## src/rtl/two_stage_pipeline_unloader_pkg.sv

```systemverilog
// ---------------------------------------------------------------------------
// two_stage_pkg
// Shared definitions for the two-stage pipeline loader/unloader pair.
//   state_t : 2-bit controller state. S_wait belongs to the loader only and
//             is treated as an illegal code by the unloader.
//   W_DEF   : default half-word width.
// ---------------------------------------------------------------------------
package two_stage_pkg;

    typedef enum logic [1:0] {
        S_idle = 2'b00,
        S_1    = 2'b01,
        S_0    = 2'b10,
        S_wait = 2'b11
    } state_t;

    localparam int unsigned W_DEF = 4;

endpackage

```

## src/rtl/two_stage_pipeline_unloader_ctrl.sv

```systemverilog
// ---------------------------------------------------------------------------
// two_stage_unloader_ctrl
// Handshake controller for the unloader: owns the FSM and the R0-full flag.
// Ports:
//   clk, rst      : clock, asynchronous active-low reset
//   clr           : synchronous flush (highest priority)
//   in_valid      : producer offers a packed word
//   out_ready     : consumer accepts the current half
//   ld_r0         : load R0 from the input this edge
//   xfer          : move R0 into the P1/P0 output stage this edge
//   cnt_inc       : a word's second half is accepted this edge
//   in_ready      : registered, equals ~r0_full
//   out_valid     : registered, a half is being presented
//   out_last      : registered, the presented half is P0
//   state         : current FSM state
// ---------------------------------------------------------------------------
module two_stage_unloader_ctrl
    import two_stage_pkg::*;
(
    input  logic   clk,
    input  logic   rst,
    input  logic   clr,
    input  logic   in_valid,
    input  logic   out_ready,
    output logic   ld_r0,
    output logic   xfer,
    output logic   cnt_inc,
    output logic   in_ready,
    output logic   out_valid,
    output logic   out_last,
    output state_t state
);

    state_t r_state;
    logic   r_r0_full;
    logic   r_in_ready;
    logic   r_out_valid;
    logic   r_out_last;
    logic   w_emit_last;

    // Accept needs R0 empty and transfer needs R0 full, so the two never
    // coincide; clr suppresses all three strobes.
    always_comb begin
        w_emit_last = (r_state == S_0) && out_ready;
        ld_r0       = in_valid && r_in_ready && !clr;
        xfer        = r_r0_full && ((r_state == S_idle) || w_emit_last) && !clr;
        cnt_inc     = w_emit_last && !clr;
    end

    always_ff @(posedge clk or negedge rst) begin
        if (!rst) begin
            r_state     <= S_idle;
            r_r0_full   <= 1'b0;
            r_in_ready  <= 1'b1;
            r_out_valid <= 1'b0;
            r_out_last  <= 1'b0;
        end else if (clr) begin
            r_state     <= S_idle;
            r_r0_full   <= 1'b0;
            r_in_ready  <= 1'b1;
            r_out_valid <= 1'b0;
            r_out_last  <= 1'b0;
        end else begin
            if (ld_r0) begin
                r_r0_full  <= 1'b1;
                r_in_ready <= 1'b0;
            end else if (xfer) begin
                r_r0_full  <= 1'b0;
                r_in_ready <= 1'b1;
            end

            // Outputs are registered from the next state so they line up
            // with the state register.
            case (r_state)
                S_idle: begin
                    if (xfer) begin
                        r_state     <= S_1;
                        r_out_valid <= 1'b1;
                        r_out_last  <= 1'b0;
                    end
                end
                S_1: begin
                    if (out_ready) begin
                        r_state     <= S_0;
                        r_out_valid <= 1'b1;
                        r_out_last  <= 1'b1;
                    end
                end
                S_0: begin
                    if (out_ready) begin
                        if (r_r0_full) begin
                            r_state     <= S_1;
                            r_out_valid <= 1'b1;
                            r_out_last  <= 1'b0;
                        end else begin
                            r_state     <= S_idle;
                            r_out_valid <= 1'b0;
                            r_out_last  <= 1'b0;
                        end
                    end
                end
                default: begin
                    r_state     <= S_idle;
                    r_out_valid <= 1'b0;
                    r_out_last  <= 1'b0;
                end
            endcase
        end
    end

    assign state     = r_state;
    assign in_ready  = r_in_ready;
    assign out_valid = r_out_valid;
    assign out_last  = r_out_last;

endmodule

```

## src/rtl/two_stage_pipeline_unloader.sv

```systemverilog
// ---------------------------------------------------------------------------
// two_stage_pipeline_unloader
// Takes one packed {P1,P0} word into R0 and emits it as two W-bit halves,
// P1 then P0, sustaining one half per cycle when both sides stream.
// Ports:
//   clk, rst   : clock, asynchronous active-low reset
//   clr        : synchronous flush; word_cnt is preserved
//   in_valid / in_ready / in_data    : packed-word input handshake
//   out_valid / out_ready / out_data / out_last : half-word output handshake
//   word_cnt   : words fully emitted, wraps modulo 2^CNT_W
// ---------------------------------------------------------------------------
module two_stage_pipeline_unloader
    import two_stage_pkg::*;
#(
    parameter int unsigned W     = W_DEF,
    parameter int unsigned CNT_W = 8
) (
    input  logic             clk,
    input  logic             rst,
    input  logic             clr,
    input  logic             in_valid,
    input  logic [2*W-1:0]   in_data,
    output logic             in_ready,
    output logic             out_valid,
    output logic [W-1:0]     out_data,
    output logic             out_last,
    input  logic             out_ready,
    output logic [CNT_W-1:0] word_cnt
);

    logic [2*W-1:0]   r_r0;
    logic [W-1:0]     r_p1;
    logic [W-1:0]     r_p0;
    logic [CNT_W-1:0] r_word_cnt;

    logic   w_ld_r0;
    logic   w_xfer;
    logic   w_cnt_inc;
    state_t w_state;

    two_stage_unloader_ctrl u_ctrl (
        .clk       (clk),
        .rst       (rst),
        .clr       (clr),
        .in_valid  (in_valid),
        .out_ready (out_ready),
        .ld_r0     (w_ld_r0),
        .xfer      (w_xfer),
        .cnt_inc   (w_cnt_inc),
        .in_ready  (in_ready),
        .out_valid (out_valid),
        .out_last  (out_last),
        .state     (w_state)
    );

    always_ff @(posedge clk or negedge rst) begin
        if (!rst) begin
            r_r0       <= '0;
            r_p1       <= '0;
            r_p0       <= '0;
            r_word_cnt <= '0;
        end else if (clr) begin
            r_r0 <= '0;
            r_p1 <= '0;
            r_p0 <= '0;
        end else begin
            if (w_ld_r0) begin
                r_r0 <= in_data;
            end
            if (w_xfer) begin
                {r_p1, r_p0} <= r_r0;
            end
            if (w_cnt_inc) begin
                r_word_cnt <= r_word_cnt + CNT_W'(1);
            end
        end
    end

    // P0 is shown only in S_0; otherwise P1 (zero after reset/flush).
    assign out_data = (w_state == S_0) ? r_p0 : r_p1;
    assign word_cnt = r_word_cnt;

endmodule

```

## config.mk

```make
export PLATFORM = ihp-sg13g2
export DESIGN_NAME = two_stage_pipeline_unloader
export DESIGN_NICKNAME = d
export VERILOG_FILES = /design/src/rtl/two_stage_pipeline_unloader_pkg.sv /design/src/rtl/two_stage_pipeline_unloader_ctrl.sv /design/src/rtl/two_stage_pipeline_unloader.sv
export SDC_FILE = /design/constraint.sdc
export NUM_CORES = 1
export LEC_CHECK = 0
export BUFFER_PORTS_ARGS = -buffer_cell sg13g2_buf_4
export CAP_MARGIN = 10
export CORE_ASPECT_RATIO = 0.75
export CORE_MARGIN = 20
export CORE_UTILIZATION = 40
export CTS_CLUSTER_SIZE = 7
export DETAILED_ROUTE_END_ITERATION = 8
export GPL_TIMING_DRIVEN = 1
export SYNTH_ARGS = -nofsm -noshare
export SYNTH_HDL_FRONTEND = slang
export SYNTH_HIERARCHICAL = 1
export SYNTH_SLANG_ARGS = --single-unit
```

## constraint.sdc

```tcl
create_clock -name clk -period 1.3 [get_ports clk]
set_input_delay 0.26 -clock clk [delete_from_list [all_inputs] [get_ports clk]]
set_output_delay 0.26 -clock clk [all_outputs]
set_load 0.01 [all_outputs]
```

## ihp-sg13g2_excerpts/config.mk

```make
# Some lines of ihp-sg13g2/config.mk
# A value set with ?= is a default, which the design's own settings replace.
export DONT_USE_CELLS += \
sg13g2_lgcp_1 \
sg13g2_sighold \
sg13g2_slgcp_1 \
sg13g2_dfrbp_2
export CORE_MARGIN ?= 17.5
export PLACE_DENSITY ?= 0.65
export MIN_ROUTING_LAYER    ?= Metal2
export MAX_ROUTING_LAYER    ?= Metal5
```

## ihp-sg13g2_excerpts/tech.lef

```lef
# Some lines of ihp-sg13g2/lef/sg13g2_tech.lef
LAYER Metal1
  TYPE ROUTING ;
  DIRECTION HORIZONTAL ;
  PITCH 0.42 ;
  WIDTH 0.16 ;
END Metal1
LAYER Metal2
  TYPE ROUTING ;
  DIRECTION VERTICAL ;
  PITCH 0.48 ;
  WIDTH 0.20 ;
END Metal2
LAYER Metal3
  TYPE ROUTING ;
  DIRECTION HORIZONTAL ;
  PITCH 0.42 ;
  WIDTH 0.20 ;
END Metal3
LAYER Metal4
  TYPE ROUTING ;
  DIRECTION VERTICAL ;
  PITCH 0.48 ;
  WIDTH 0.20 ;
END Metal4
LAYER Metal5
  TYPE ROUTING ;
  DIRECTION HORIZONTAL ;
  PITCH 0.42 ;
  WIDTH 0.20 ;
END Metal5
# Some lines of ihp-sg13g2/lef/sg13g2_stdcell.lef
SITE CoreSite
  CLASS CORE ;
  SIZE 0.48 BY 3.78 ;
END CoreSite
```

## ihp-sg13g2_excerpts/setRC.tcl

```tcl
# Some lines of ihp-sg13g2/setRC.tcl
# Resistance in kohm and capacitance in pF, per um of wire. Final timing uses extracted values instead.
set_layer_rc -layer Metal2 -resistance 2.53519E-03 -capacitance 1.69121E-04
set_layer_rc -layer Metal3 -resistance 1.54329E-03 -capacitance 1.82832E-04
set_layer_rc -layer Metal4 -resistance 6.31424E-04 -capacitance 1.66454E-04
set_layer_rc -layer Metal5 -resistance 6.84051E-04 -capacitance 8.57431E-05
set_wire_rc -signal -resistance 2.07259E-03 -capacitance 1.73072E-04
set_wire_rc -clock -resistance 2.48603E-03 -capacitance 1.44812E-04
```

## ihp-sg13g2_excerpts/cells.lib

```liberty
/* Excerpt of the cell library that the flow read, with its values unchanged. It holds, for a
   selection of cell families, the type with the most instances after synthesis of the first run.
   Some cells of the worst setup path after synthesis of the first run are included. Delay tables
   are given for some arcs of that path. Of an arc's conditions, only those that set its delay on
   the path are kept. Further tables are examples, with their first few index points only.
   Everything else is left out. */
/* ihp-sg13g2/lib/sg13g2_stdcell_typ_1p20V_25C.lib */
library (sg13g2_stdcell_typ_1p20V_25C) {
  delay_model : table_lookup;
  capacitive_load_unit (1,pf);
  leakage_power_unit : "1pW";
  time_unit : "1ns";
  voltage_unit : "1V";
  nom_temperature : 25;
  nom_voltage : 1.2;
  operating_conditions (sg13g2_stdcell_typ_1p20V_25C) {
    process : 1;
    temperature : 25;
    voltage : 1.2;
  }
  power_lut_template (POWER_7x7ds1) {
    variable_1 : input_transition_time;
    variable_2 : total_output_net_capacitance;
  }
  lu_table_template (TIMING_DELAY_7x7ds1) {
    variable_1 : input_net_transition;
    variable_2 : total_output_net_capacitance;
  }
  power_lut_template (passive_POWER_7x1ds1) {
    variable_1 : input_transition_time;
  }
  cell (sg13g2_a21oi_1) {
    area : 9.072;
    cell_leakage_power : 114.477;
    pin (Y) {
      direction : "output";
      function : "!((A1*A2)+B1)";
    }
    pin (A1) {
      direction : "input";
      capacitance : 0.00301392;
    }
    pin (A2) {
      direction : "input";
      capacitance : 0.00304949;
    }
    pin (B1) {
      direction : "input";
      capacitance : 0.00287829;
    }
  }
  cell (sg13g2_dfrbpq_1) {
    area : 48.9888;
    cell_leakage_power : 510.516;
    pin (Q) {
      direction : "output";
      function : "IQ";
    }
    pin (CLK) {
      direction : "input";
      capacitance : 0.00276968;
      internal_power () {
        rise_power (passive_POWER_7x1ds1) {
          index_1 ("0.0186, 0.0966, 0.174");
          values ( \
            "0.0110468, 0.0106605, 0.0106869" \
          );
        }
      }
    }
    pin (D) {
      direction : "input";
      capacitance : 0.00141962;
    }
    pin (RESET_B) {
      direction : "input";
      capacitance : 0.00508666;
    }
    ff (IQ,IQN) {
      clear : "RESET_B'";
      clocked_on : "CLK";
      next_state : "D";
    }
  }
  cell (sg13g2_nand2b_1) {
    area : 9.072;
    cell_leakage_power : 128.618;
    pin (Y) {
      direction : "output";
      function : "!(!A_N*B)";
      timing () {
        related_pin : "A_N";
        timing_sense : positive_unate;
        timing_type : combinational;
        cell_fall (TIMING_DELAY_7x7ds1) {
          index_1 ("0.0186, 0.0966, 0.174, 0.3294, 0.6408, 1.263, 2.5074");
          index_2 ("0.001, 0.0234, 0.039, 0.0648, 0.108, 0.18, 0.3");
          values ( \
            "0.0626503, 0.158686, 0.222765, 0.32854, 0.505194, 0.799829, 1.29049", \
            "0.0948581, 0.191487, 0.25572, 0.361616, 0.538731, 0.83314, 1.32399", \
            "0.11484, 0.211766, 0.276001, 0.381948, 0.558875, 0.853438, 1.34449", \
            "0.142651, 0.240671, 0.305152, 0.411212, 0.588038, 0.882696, 1.37386", \
            "0.179495, 0.280579, 0.34457, 0.450354, 0.627321, 0.922105, 1.41301", \
            "0.224471, 0.333789, 0.397423, 0.502937, 0.67897, 0.973889, 1.46451", \
            "0.27708, 0.403655, 0.467955, 0.573956, 0.750569, 1.04411, 1.53455" \
          );
        }
      }
      internal_power () {
        related_pin : "B";
        rise_power (POWER_7x7ds1) {
          index_1 ("0.0186, 0.0966, 0.174");
          index_2 ("0.001, 0.0234");
          values ( \
            "0.00203708, 0.00218975", \
            "0.00189283, 0.00205823", \
            "0.00202284, 0.00199807" \
          );
        }
      }
    }
    pin (A_N) {
      direction : "input";
      capacitance : 0.00224218;
    }
    pin (B) {
      direction : "input";
      capacitance : 0.00302537;
    }
  }
  cell (sg13g2_nor4_2) {
    area : 21.7728;
    pin (Y) {
      direction : "output";
      function : "!(A+B+C+D)";
      timing () {
        related_pin : "B";
        timing_sense : negative_unate;
        timing_type : combinational;
        cell_rise (TIMING_DELAY_7x7ds1) {
          index_1 ("0.0186, 0.0966, 0.174, 0.3294, 0.6408, 1.263, 2.5074");
          index_2 ("0.001, 0.0468, 0.078, 0.1296, 0.216, 0.36, 0.6");
          values ( \
            "0.106402, 0.381209, 0.565723, 0.870422, 1.38039, 2.23012, 3.64633", \
            "0.131772, 0.407908, 0.592791, 0.898184, 1.40872, 2.25888, 3.6756", \
            "0.148284, 0.429142, 0.614416, 0.91995, 1.43094, 2.28123, 3.69725", \
            "0.171035, 0.469407, 0.655678, 0.961455, 1.47611, 2.32276, 3.73989", \
            "0.198486, 0.541047, 0.735455, 1.04524, 1.55715, 2.40812, 3.82583", \
            "0.229612, 0.652975, 0.869757, 1.19948, 1.724, 2.5772, 3.99471", \
            "0.283305, 0.82364, 1.08197, 1.45514, 2.02385, 2.90841, 4.33699" \
          );
        }
      }
    }
    pin (A) {
      direction : "input";
      capacitance : 0.00575888;
    }
    pin (B) {
      direction : "input";
      capacitance : 0.00571716;
    }
    pin (C) {
      direction : "input";
      capacitance : 0.00567206;
    }
    pin (D) {
      direction : "input";
      capacitance : 0.00553397;
    }
  }
  cell (sg13g2_xor2_1) {
    area : 14.5152;
    pin (X) {
      direction : "output";
      function : "(A^B)";
      timing () {
        related_pin : "B";
        timing_sense : positive_unate;
        timing_type : combinational;
        when : "!A";
        cell_rise (TIMING_DELAY_7x7ds1) {
          index_1 ("0.0186, 0.0966, 0.174, 0.3294, 0.6408, 1.263, 2.5074");
          index_2 ("0.001, 0.0234, 0.039, 0.0648, 0.108, 0.18, 0.3");
          values ( \
            "0.0748588, 0.203347, 0.292217, 0.440351, 0.688996, 1.10486, 1.79748", \
            "0.106176, 0.236836, 0.326459, 0.474968, 0.723575, 1.1395, 1.83238", \
            "0.127468, 0.258204, 0.347816, 0.496313, 0.745252, 1.16054, 1.85355", \
            "0.158904, 0.289961, 0.379787, 0.528071, 0.776976, 1.1926, 1.8856", \
            "0.203132, 0.33678, 0.426962, 0.574869, 0.823816, 1.23898, 1.93141", \
            "0.26273, 0.40308, 0.493507, 0.641577, 0.890709, 1.30495, 1.99694", \
            "0.338786, 0.497061, 0.586137, 0.734581, 0.983348, 1.39776, 2.08997" \
          );
        }
      }
    }
    pin (A) {
      direction : "input";
      capacitance : 0.00574527;
    }
    pin (B) {
      direction : "input";
      capacitance : 0.00513561;
    }
  }
}
```

Cells and area after synthesis of the first run, for the excerpt's cell types --
Instances and area:
- dfrbpq_1 | count 29, area of all instances 1420.7 um^2
- nand2b_1 | count 19, area of all instances 172.4 um^2
- a21oi_1 | count 18, area of all instances 163.3 um^2
- xor2_1 | count 4, area of all instances 58.1 um^2
- nor4_2 | count 2, area of all instances 43.5 um^2
- types not in the excerpt (19) | count 61, area of all instances 600.6 um^2
- total | count 133, area of all instances 2458.5 um^2

Worst setup path after synthesis of the first run, arc by arc --
OpenSTA, ideal clock, no wires.
Launch: path type input -> register, input arrival 0.2600 ns
Arcs:
- nand2b_1 | timing arc A_N to Y, edge in and out fall to fall, input slew 0.0000 ns, fanout 2, load 0.0054 pF, arc delay 0.0738 ns, arrival at the output 0.3338 ns
- nor3_1 | timing arc C to Y, edge in and out fall to rise, input slew 0.0459 ns, fanout 2, load 0.0054 pF, arc delay 0.1032 ns, arrival at the output 0.4370 ns
- nand3b_1 | timing arc B to Y, edge in and out rise to fall, input slew 0.1096 ns, fanout 5, load 0.0223 pF, arc delay 0.2241 ns, arrival at the output 0.6611 ns
- nor4_2 | timing arc B to Y, edge in and out fall to rise, input slew 0.2091 ns, fanout 1, load 0.0052 pF, arc delay 0.1796 ns, arrival at the output 0.8407 ns
- xor2_1 | timing arc B to X, edge in and out rise to rise, input slew 0.1191 ns, fanout 1, load 0.0014 pF, arc delay 0.1148 ns, arrival at the output 0.9555 ns
At the end point: arrival 0.9555 ns, data required time 1.1765 ns, path slack 0.2210 ns

==> run metrics, run 1 <==
grt ovf 0; share of cells above drive strength 1 24.4%; reg2reg end word_cnt[7]; Final nets 192; Detailed Place HPWL 3290 um; Worst-path clk slew 0.03 ns; Synth top area share 57.8%; r2r setup slk 0.18 ns; clk sink count 29; average wire per standard cell 23.7 um; Psw 0.293 mW; Post-Synthesis Cell Area 2460 um^2; worst endpoint data arrival time 0.92 ns; distinct cell type count after synthesis 24; Area Growth Syn to Fin 24.6%; R2R cell count 5; RSZ-0062 raised after global routing false; Post-CTS Hold Fix Bufs 0; Chip Height 108 um; max-fanout violation count 0; DR vias 1018; PwrDens 615 nW/um^2; critical path fanouts, max 8; IO Pins 28; Reg2Reg Launch Point u_ctrl/state[1]; Die X 131 um; Combinational Power Share 7.6%; Sw Share 15.5%; outcome complete, no violations; synthesized instance count 133; Metal3 wire len 1810 um; maxcap violations 0; Final Max Tran Viols 0; Via density 5.66; Setup crit end kind output pin; WHS Path Cells 2; crit share post-route 90.8%; sequential-to-total area share from yosys stat 57.8%; Tmin final 1.18 ns; initial antenna violation count 0; Slew HR 87.2%; Final Cell Area 3060 um^2; clk buf depth 2; clock share of power 24.8%; Worst-Margin Slew 0.321 ns; Reg area 1420 um^2; Worst path slowest cell dfrbpq_1; Antenna diodes 0; Area contributors post-synth dfrbpq_1 (58%), nand2b_1 (7.0%), a21oi_1 (6.6%), nand2_1 (5.3%), mux2_1 (3.7%); Syn Area/Cell 18.5 um^2; Num CTS Buffers 9; GR Util All Layers 4.67%; f_max 847 MHz; min-delay worst type in2reg; DRC 0; Max VDD drop 4.70 mV; Core Util, Final 52.8%; Pleak 187 nW; Initial DRC Count 28; Non-Filler Instances 180; CTS tree built; H-tree levels 3; Crit path required time 1.04 ns; Final Hold Fails 0; Synth Register Bits 29; WHS Endpoint u_ctrl/state[1]; Final Setup Violations 0; Main synth FF type dfrbpq_1; Synth area leader dfrbpq_1; first-pass GRT wire length 6820 um; Synthesized Nets 146; Placement Cell Area 2910 um^2; Starting Density 42.4%; crit start category flop; final WL 4270 um; area of the core 5800 um^2; Syn. warnings 4; Pint 1.59 mW; setup TNS 0 ns; clock latency on the worst-skew pair 0.22 ns; area occupied by multi-input gates 969 um^2; die area 14100 um^2; DP Cell Count 168; Clock Tree Root buf_4; type of the worst setup path reg2out; DR WL Metal4 55 um; Tap Cells 0; Pre-Repair DR Iteration Count 4; Cell Chain, Critical Path nand2b_2, mux2_1, buf_4; Clock Skews 0.00530 ns; Sequential Power Share 67.6%; number of fill cells 328; Metal2 Wirelength 2410 um; GPL Wtd Cong 0.519; ANT nets after route 0; row cnt 17; Hold Startpoint clr; port bufs 27; vias in the first global route 1070; largest net degree at the start of global routing 9; hold slack 0.187 ns; CP peak stage delay 0.24 ns
[repair_timing]
item / 4_1_cts / 5_1_grt
endpoints found under the setup margin: 0 / 3
setup buffers: 0 / 0
resized for setup: 0 / 2
[power by group through the flow]
| stage | sequential [mW] | combinational [mW] | clock, mW |
|---|---|---|---|
| floorplan | 1.28 | 0.0612 | 0 |
| global placement | 1.28 | 0.141 | 0 |
| detailed placement | 1.29 | 0.144 | 0 |
| CTS | 1.27 | 0.144 | 0.477 |
| global route | 1.28 | 0.156 | 0.516 |
| finish | 1.27 | 0.143 | 0.467 |
[critical path: cells and delay by family, from the launching register on]
| family | cells | cell delay, ns |
|---|---|---|
| mux | 1 | 0.18 |
| flops | 1 | 0.24 |
| simple gates | 1 | 0.20 |
| buf+inv | 1 | 0.10 |
[registers in the layout (all words and copies together) (netlist names)]
| register | cells |
|---|---|
| r_p0 | 4 |
| u_ctrl/out_valid | 1 |
| u_ctrl/in_ready | 1 |
| u_ctrl/state | 2 |
| r_p1 | 4 |
| r_r0 | 8 |
| u_ctrl/r_r0_full | 1 |
| word_cnt | 8 |
[final cells by class]
type | instances | area share [%]
Sequential cell | 29 | 46.4
Multi-Input combinational cell | 95 | 31.6
Timing Repair Buffer | 40 | 16.5
Clock buffer | 9 | 4.26
Inverter | 4 | 0.710
Clock inverter | 3 | 0.533
[stage by stage]
stage | power, mW | worst slack (ns)
detailed placement | 1.43 | 0.0508
global placement | 1.43 | 0.0772
CTS | 1.90 | 0.0526
floorplan | 1.35 | 0.221
global route | 1.95 | 0.0477
finish | 1.88 | 0.120
[cell families (layout without fill, tap and decap cells)]
logic type	Yosys count	count (layout)	share of synthesized area, %
buffers and inverters	9	56	3.03
DFF	29	29	57.8
AOI/OAI and AO/OA	22	22	8.27
xor gates and xnor gates	8	8	4.72
muxes	5	5	3.69
and+or+nand+nor	60	60	22.5
[metal layers]
| metal | GRT usage [%] | vias up | part of all wire [%] |
|---|---|---|---|
| Metal5 | 0 | - | 0 |
| Metal4 | 0 | 0 | 1.3 |
| Metal3 | 6.88 | 15 | 42 |
| Metal1 | - | 561 | - |
| Metal2 | 12.8 | 442 | 56 |
[cells in the final DEF (no fill, tap or decap), types with 2 or more instances in the layout]
master    instances
buf_4            36
nand3_1           3
nand2b_2          2
nor4_2            2
inv_1             7
and2_1            2
xor2_1            4
nor2_1            4
mux2_1            5
buf_1            11
a21oi_1          18
nand2b_1         18
xnor2_1           4
o21ai_1           3
nor3_1            3
dfrbpq_1         28
nand3b_1          2
nand2_1          18
nor2b_1           2
[synth_stat cells (3+ instances only)]
master,n
xnor2_1,4
nor2_1,4
buf_1,4
mux2_1,5
nand3_1,3
nand2b_1,19
xor2_1,4
a21oi_1,18
inv_1,4
dfrbpq_1,29
nand2_1,18
nor3_1,3
o21ai_1,3
[worst max-delay path by stage]
stage                         start          end  slack [ns]  depth (start not counted)
floorplan                       clr  word_cnt[7]        0.22                          5
global placement                clr  word_cnt[2]        0.08                          7
detailed placement              clr  word_cnt[7]        0.05                          6
CTS                 u_ctrl/state[0]  out_data[0]        0.05                          3
global route        u_ctrl/state[0]  out_data[0]        0.05                          3
finish              u_ctrl/state[0]  out_data[0]        0.12                          3
Power figures use the tool's default switching activity.
==> run 2: changes to the inputs <==
==> constraint.sdc (replaced) <==
create_clock -name clk -period 1.3 [get_ports clk]
set_input_delay 0.39 -clock clk [delete_from_list [all_inputs] [get_ports clk]]
set_output_delay 0.39 -clock clk [all_outputs]
set_load 0.01 [all_outputs]
==> run 2 against run 1 <==
Effect of this change: combinational power is 4% higher; global-route usage is 0.19 points higher; non-clock buffer count is 10 higher; hold slack better by 0.12 ns; die area stayed put; fmax is 5.3% lower; sequential power hardly changed.
==> run metrics, run 2 (synthesis results as in run 1) <==
R2R cell count 7 (+2); Die X 131 um (unchanged); grt ovf 0 (unchanged); maxcap violations 0 (unchanged); Final nets 202 (+5.2%); row cnt 17 (unchanged); Combinational Power Share 7.8% (+0.2 points); worst endpoint data arrival time 0.86 ns (-0.06 ns); f_max 802 MHz (-5.3%); Pre-Repair DR Iteration Count 4 (unchanged); DR vias 1093 (+7.4%); Pleak 183 nW (-2.2%); clk sink count 29 (unchanged); Pint 1.59 mW (+0.13%); min-delay worst type reg2reg; Final Hold Fails 0 (unchanged); Chip Height 108 um (unchanged); setup TNS 0 ns (unchanged); crit share post-route 95.9% (+5.1 points); Final Setup Violations 0 (unchanged); Num CTS Buffers 9 (unchanged); vias in the first global route 1199 (+12%); Psw 0.307 mW (+4.9%); number of fill cells 334 (+1.8%); Post-CTS Hold Fix Bufs 0 (unchanged); GPL Wtd Cong 0.518 (about the same); type of the worst setup path reg2out; Detailed Place HPWL 3450 um (+4.8%); Tap Cells 0 (unchanged); H-tree levels 3 (unchanged); Metal3 usage 7.15% (+0.27 points); ANT nets after route 0 (unchanged); Clock Skews 0.00430 ns (-0.00101 ns); hold slack 0.303 ns (+0.115 ns); CTS tree built; outcome complete, no violations; total power 1.90 mW (+0.86%); clock latency on the worst-skew pair 0.21 ns (about the same); area of the core 5800 um^2 (unchanged); largest net degree at the start of global routing 9 (unchanged); Metal4 Usage GRT 0% (unchanged); clk buf depth 2 (unchanged); RSZ-0062 raised after global routing false; clock share of power 25.3% (+0.5 points); crit start category flop; most frequent cells in the layout buf_4 (38), dfrbpq_1 (27), nand2b_1 (19); WHS Endpoint r_p0[1]; max-fanout violation count 0 (unchanged); Sw Share 16.1% (+0.62 points); Setup crit end kind output pin; Final Max Tran Viols 0 (unchanged); Setup WS pre-CTS -0.0406 ns (-0.0914 ns); Tmin final 1.25 ns (+0.0664 ns); Metal2 usage 13.4% (+0.54 points); Antenna diodes 0 (unchanged); critical path fanouts, max 4 (-4); r2r setup slk 0.11 ns (-0.07 ns); Core Util, Final 54.1% (+1.2 points); Starting Density 42.4% (unchanged); Sequential Power Share 66.9% (-0.7 points); Crit path required time 0.91 ns (-0.13 ns); DRC 0 (unchanged); PwrDens 606 nW/um^2 (-1.4%); Worst-path clk slew 0.04 ns (about the same); Hold Startpoint r_p0[1]; reg2reg end word_cnt[7]; share of cells above drive strength 1 24.7% (+0.29 points); commonest non-fill, non-tap cell in the layout buf_4; first-pass GRT wire length 7210 um (+5.8%); Area Growth Syn to Fin 27.5%; die area 14100 um^2 (unchanged); GR Util All Layers 4.86% (+0.19 points); Via density 5.75 (+1.7%); Clock Tree Root buf_4; setup ws final 0.0534 ns (-0.0664 ns); port bufs 27 (unchanged); Max VDD drop 4.27 mV (-9.1%); WHS Path Cells 2 (unchanged); busiest metal layer after global routing Metal2; IO Pins 28 (unchanged); initial antenna violation count 0 (unchanged); Slew HR 90.9% (+3.7 points); Initial DRC Count 37 (+32%); average wire per standard cell 24.2 um (+2.1%); final WL 4600 um (+7.7%); Worst-Margin Slew 0.229 ns (-0.0919 ns); Reg2Reg Launch Point u_ctrl/state[1]
==> run 2: changes by cell type in the layout (fill, tap and decap cells not counted), sizes merged <==
cell	change
buf	+10
==> run 2: repair_timing <==
action / 4_1_cts / 5_1_grt
endpoints found under the hold margin: 0 / 0
gates resized for setup: 0 / 2
setup buffers: 1 / 3
endpoints found under the setup margin: 4 / 4
==> run 2: worst max-delay path by stage <==
| stage | slack [ns] | start | depth (start not counted) | endpoint |
|---|---|---|---|---|
| 6_report | 0.05 | u_ctrl/state[0] | 4 | out_data[0] |
| 5_1_grt | 0.006 | u_ctrl/state[0] | 4 | out_data[0] |
| 4_1_cts | 0.009 | u_ctrl/state[1] | 4 | out_data[0] |
| 3_5_place_dp | -0.04 | clr | 7 | word_cnt[7] |
| 3_3_place_gp | 0.009 | clr | 7 | word_cnt[7] |
| 2_1_floorplan | 0.09 | clr | 5 | word_cnt[7] |
==> run 2: routing by layer <==
layer | wire length [um] | vias up
Metal5 | 0 | -
Metal4 | 73 | 0
Metal3 | 1960 | 19
Metal2 | 2570 | 496
Metal1 | - | 578
==> run 2: layout make-up <==
type | count | area [um^2] | share of cell area, %
Clock inverter | 3 | 16.3 | 0.521
Timing Repair Buffer | 50 | 579 | 18.5
Inverter | 4 | 21.8 | 0.694
Clock buffer | 9 | 131 | 4.17
Sequential cell | 29 | 1420 | 45.4
Multi-Input combinational cell | 95 | 963 | 30.7
==> run 2: power groups by stage <==
| stage | combinational, mW | sequential (mW) | clock [mW] |
|---|---|---|---|
| after floorplan | 0.0612 | 1.28 | 0 |
| after global placement | 0.142 | 1.28 | 0 |
| after detailed placement | 0.147 | 1.28 | 0 |
| after CTS | 0.148 | 1.27 | 0.489 |
| after global routing | 0.162 | 1.27 | 0.531 |
| final | 0.149 | 1.27 | 0.480 |
==> run 2: per-stage QoR <==
stage | cell area (um^2) | cells
6_report | 3140 | 190
4_1_cts | 3110 | 187
2_1_floorplan | 2460 | 133
3_3_place_gp | 2950 | 174
5_1_grt | 3140 | 190
3_5_place_dp | 2950 | 174
==> run 2: worst max-delay path, stage by stage, from the launching register on <==
cell	delay (ns)
dfrbpq_2	0.20
nand2b_1	0.08
buf_4	0.10
mux2_1	0.18
buf_4	0.09
==> run 3: changes to the inputs <==
Settings changed: CORE_ASPECT_RATIO 0.75 to not set, CORE_UTILIZATION 40 to 54, PLACE_DENSITY set to 0.8.
==> run 3 against run 2 <==
Effect of this change: non-clock buffer count unchanged; cell count unchanged; sequential power about the same; fmax down 0.48%; via count up 2.3%; cell area down 0.93%; combinational power about the same; sequential share of layout area up 0.42 points; routed wire length down 6.0%; critical endpoint is now out_data[1]; setup slack worse by 0.0061 ns; clock skew up 0.0019 ns.
==> run metrics, run 3 (synthesis results as in run 1) <==
outcome complete, no violations; vias in the first global route 1179 (-1.7%); number of fill cells 185 (-45%); average wire per standard cell 22.8 um (-6.0%); Metal3 wire len 1900 um (-3.1%); Clock Skews 0.00625 ns (+0.00195 ns); CTS tree built; Metal2 Wirelength 2310 um (-9.9%); GPL Wtd Cong 0.508 (-1.9%); Worst-Margin Slew 0.248 ns (+0.0191 ns); H-tree levels 3 (unchanged); grt ovf 0 (unchanged); Final Max Tran Viols 0 (unchanged); Pre-Repair DR Iteration Count 4 (unchanged); initial antenna violation count 0 (unchanged); maxcap violations 0 (unchanged); Clock Tree Root buf_2; clk sink count 29 (unchanged); Tmin final 1.25 ns (+0.00607 ns); row cnt 17 (unchanged); Final Hold Fails 0 (unchanged); first-pass GRT wire length 7000 um (-3.0%); Chip Height 107 um (-0.39%); ANT nets after route 0 (unchanged); Post-CTS Hold Fix Bufs 0 (unchanged); f_max 798 MHz (-0.48%); Starting Density 56.9% (+15 points); largest net degree at the start of global routing 9 (unchanged); clk buf depth 2 (unchanged); Area Growth Syn to Fin 26.3%; Crit path required time 0.91 ns (about the same); DRC 0 (unchanged); Final Setup Violations 0 (unchanged); Reg2Reg Launch Point u_ctrl/state[0]; Die X 107 um (-18%); RSZ-0062 raised after global routing true; critical path fanouts, max 2 (-2); Setup crit end kind output pin; Initial DRC Count 101 (+170%); crit share post-route 96.4% (+0.47 points); Worst-path clk slew 0.05 ns (about the same); GR Util All Layers 5.74% (+0.87 points); Via density 5.88 (+2.3%); IO Pins 28 (unchanged); r2r setup slk 0.13 ns (+0.02 ns); Core Util, Final 71.9% (+18 points); die area 11600 um^2 (-18%); type of the worst setup path reg2out; Num CTS Buffers 9 (unchanged); reg2reg end r_p1[3]; port bufs 27 (unchanged); R2R cell count 7 (unchanged); share of cells above drive strength 1 24.2% (-0.53 points); setup TNS 0 ns (unchanged); Detailed Place HPWL 3290 um (-4.8%); clock latency on the worst-skew pair 0.23 ns (+0.02 ns); DR WL Metal4 104 um (+42%); crit start category flop; Final nets 202 (unchanged); WHS Path Cells 1 (-1); final WL 4330 um (-6.0%); DR vias 1118 (+2.3%); Antenna diodes 0 (unchanged); area of the core 4320 um^2 (-26%); min-delay worst type reg2reg; Slew HR 90.1% (-0.76 points); top sig layer Metal5; Hold Startpoint word_cnt[7]; PwrDens 567 nW/um^2 (-6.4%); Pleak 98.3 nW (-46%); Tap Cells 0 (unchanged); most frequent cells in the layout buf_4 (27), dfrbpq_1 (27), buf_1 (20); worst endpoint data arrival time 0.86 ns (about the same); Max VDD drop 4.51 mV (+5.4%); max-fanout violation count 0 (unchanged); WHS Endpoint word_cnt[7]
==> run 3: where the power goes <==
group / switching, mW / total, mW / internal, mW
combinational: 0.0673 / 0.151 / 0.0833
sequential: 0.0198 / 1.27 / 1.25
clock: 0.202 / 0.344 / 0.142
==> run 3: what timing repair did <==
action,CTS,global route
setup buffers,2,4
gates resized for setup,1,4
endpoints found under the setup margin,4,4
==> run 3: worst max-delay path: stages, from the launching register on <==
cell,delay (ns)
dfrbpq_2,0.19
nand2b_2,0.12
buf_1,0.09
mux2_1,0.14
buf_4,0.10
==> run 3: cell type report <==
| class | instances | area [um^2] | area share [%] |
|---|---|---|---|
| clock buffers | 9 | 81.6 | 2.63 |
| clock inverters | 3 | 16.3 | 0.526 |
| inverters | 4 | 21.8 | 0.701 |
| multi-input cells | 95 | 969 | 31.2 |
| flip-flops and latches | 29 | 1420 | 45.9 |
| repair buffers | 50 | 593 | 19.1 |
==> run 3: routing by layer <==
| layer | global-route usage [%] | vias to the layer above |
|---|---|---|
| Metal5 | 0 | - |
| Metal4 | 0 | 2 |
| Metal3 | 9.20 | 29 |
| Metal2 | 14.4 | 508 |
| Metal1 | - | 579 |
==> run 3: worst max-delay path by stage <==
stage                              to  slack [ns]             from  cells after the start
after floorplan           word_cnt[7]        0.09              clr                      5
after global placement    word_cnt[7]       0.002              clr                      7
after detailed placement  word_cnt[7]       -0.02        out_ready                      7
after CTS                 out_data[0]        0.04  u_ctrl/state[1]                      4
after global routing      out_data[0]       -0.02  u_ctrl/state[0]                      4
final                     out_data[1]        0.05  u_ctrl/state[0]                      4
==> run 3: per-stage QoR <==
step	cell area, um^2	power (mW)	hold WS [ns]	setup slack, ns	instances
2_1_floorplan	2460	1.35	0.268	0.0910	133
3_3_place_gp	2930	1.42	0.272	0.00207	172
3_5_place_dp	2930	1.43	0.273	-0.0178	172
4_1_cts	3050	1.77	0.287	0.0383	186
5_1_grt	3110	1.82	0.311	-0.0235	190
6_report	3110	1.76	0.285	0.0473	190
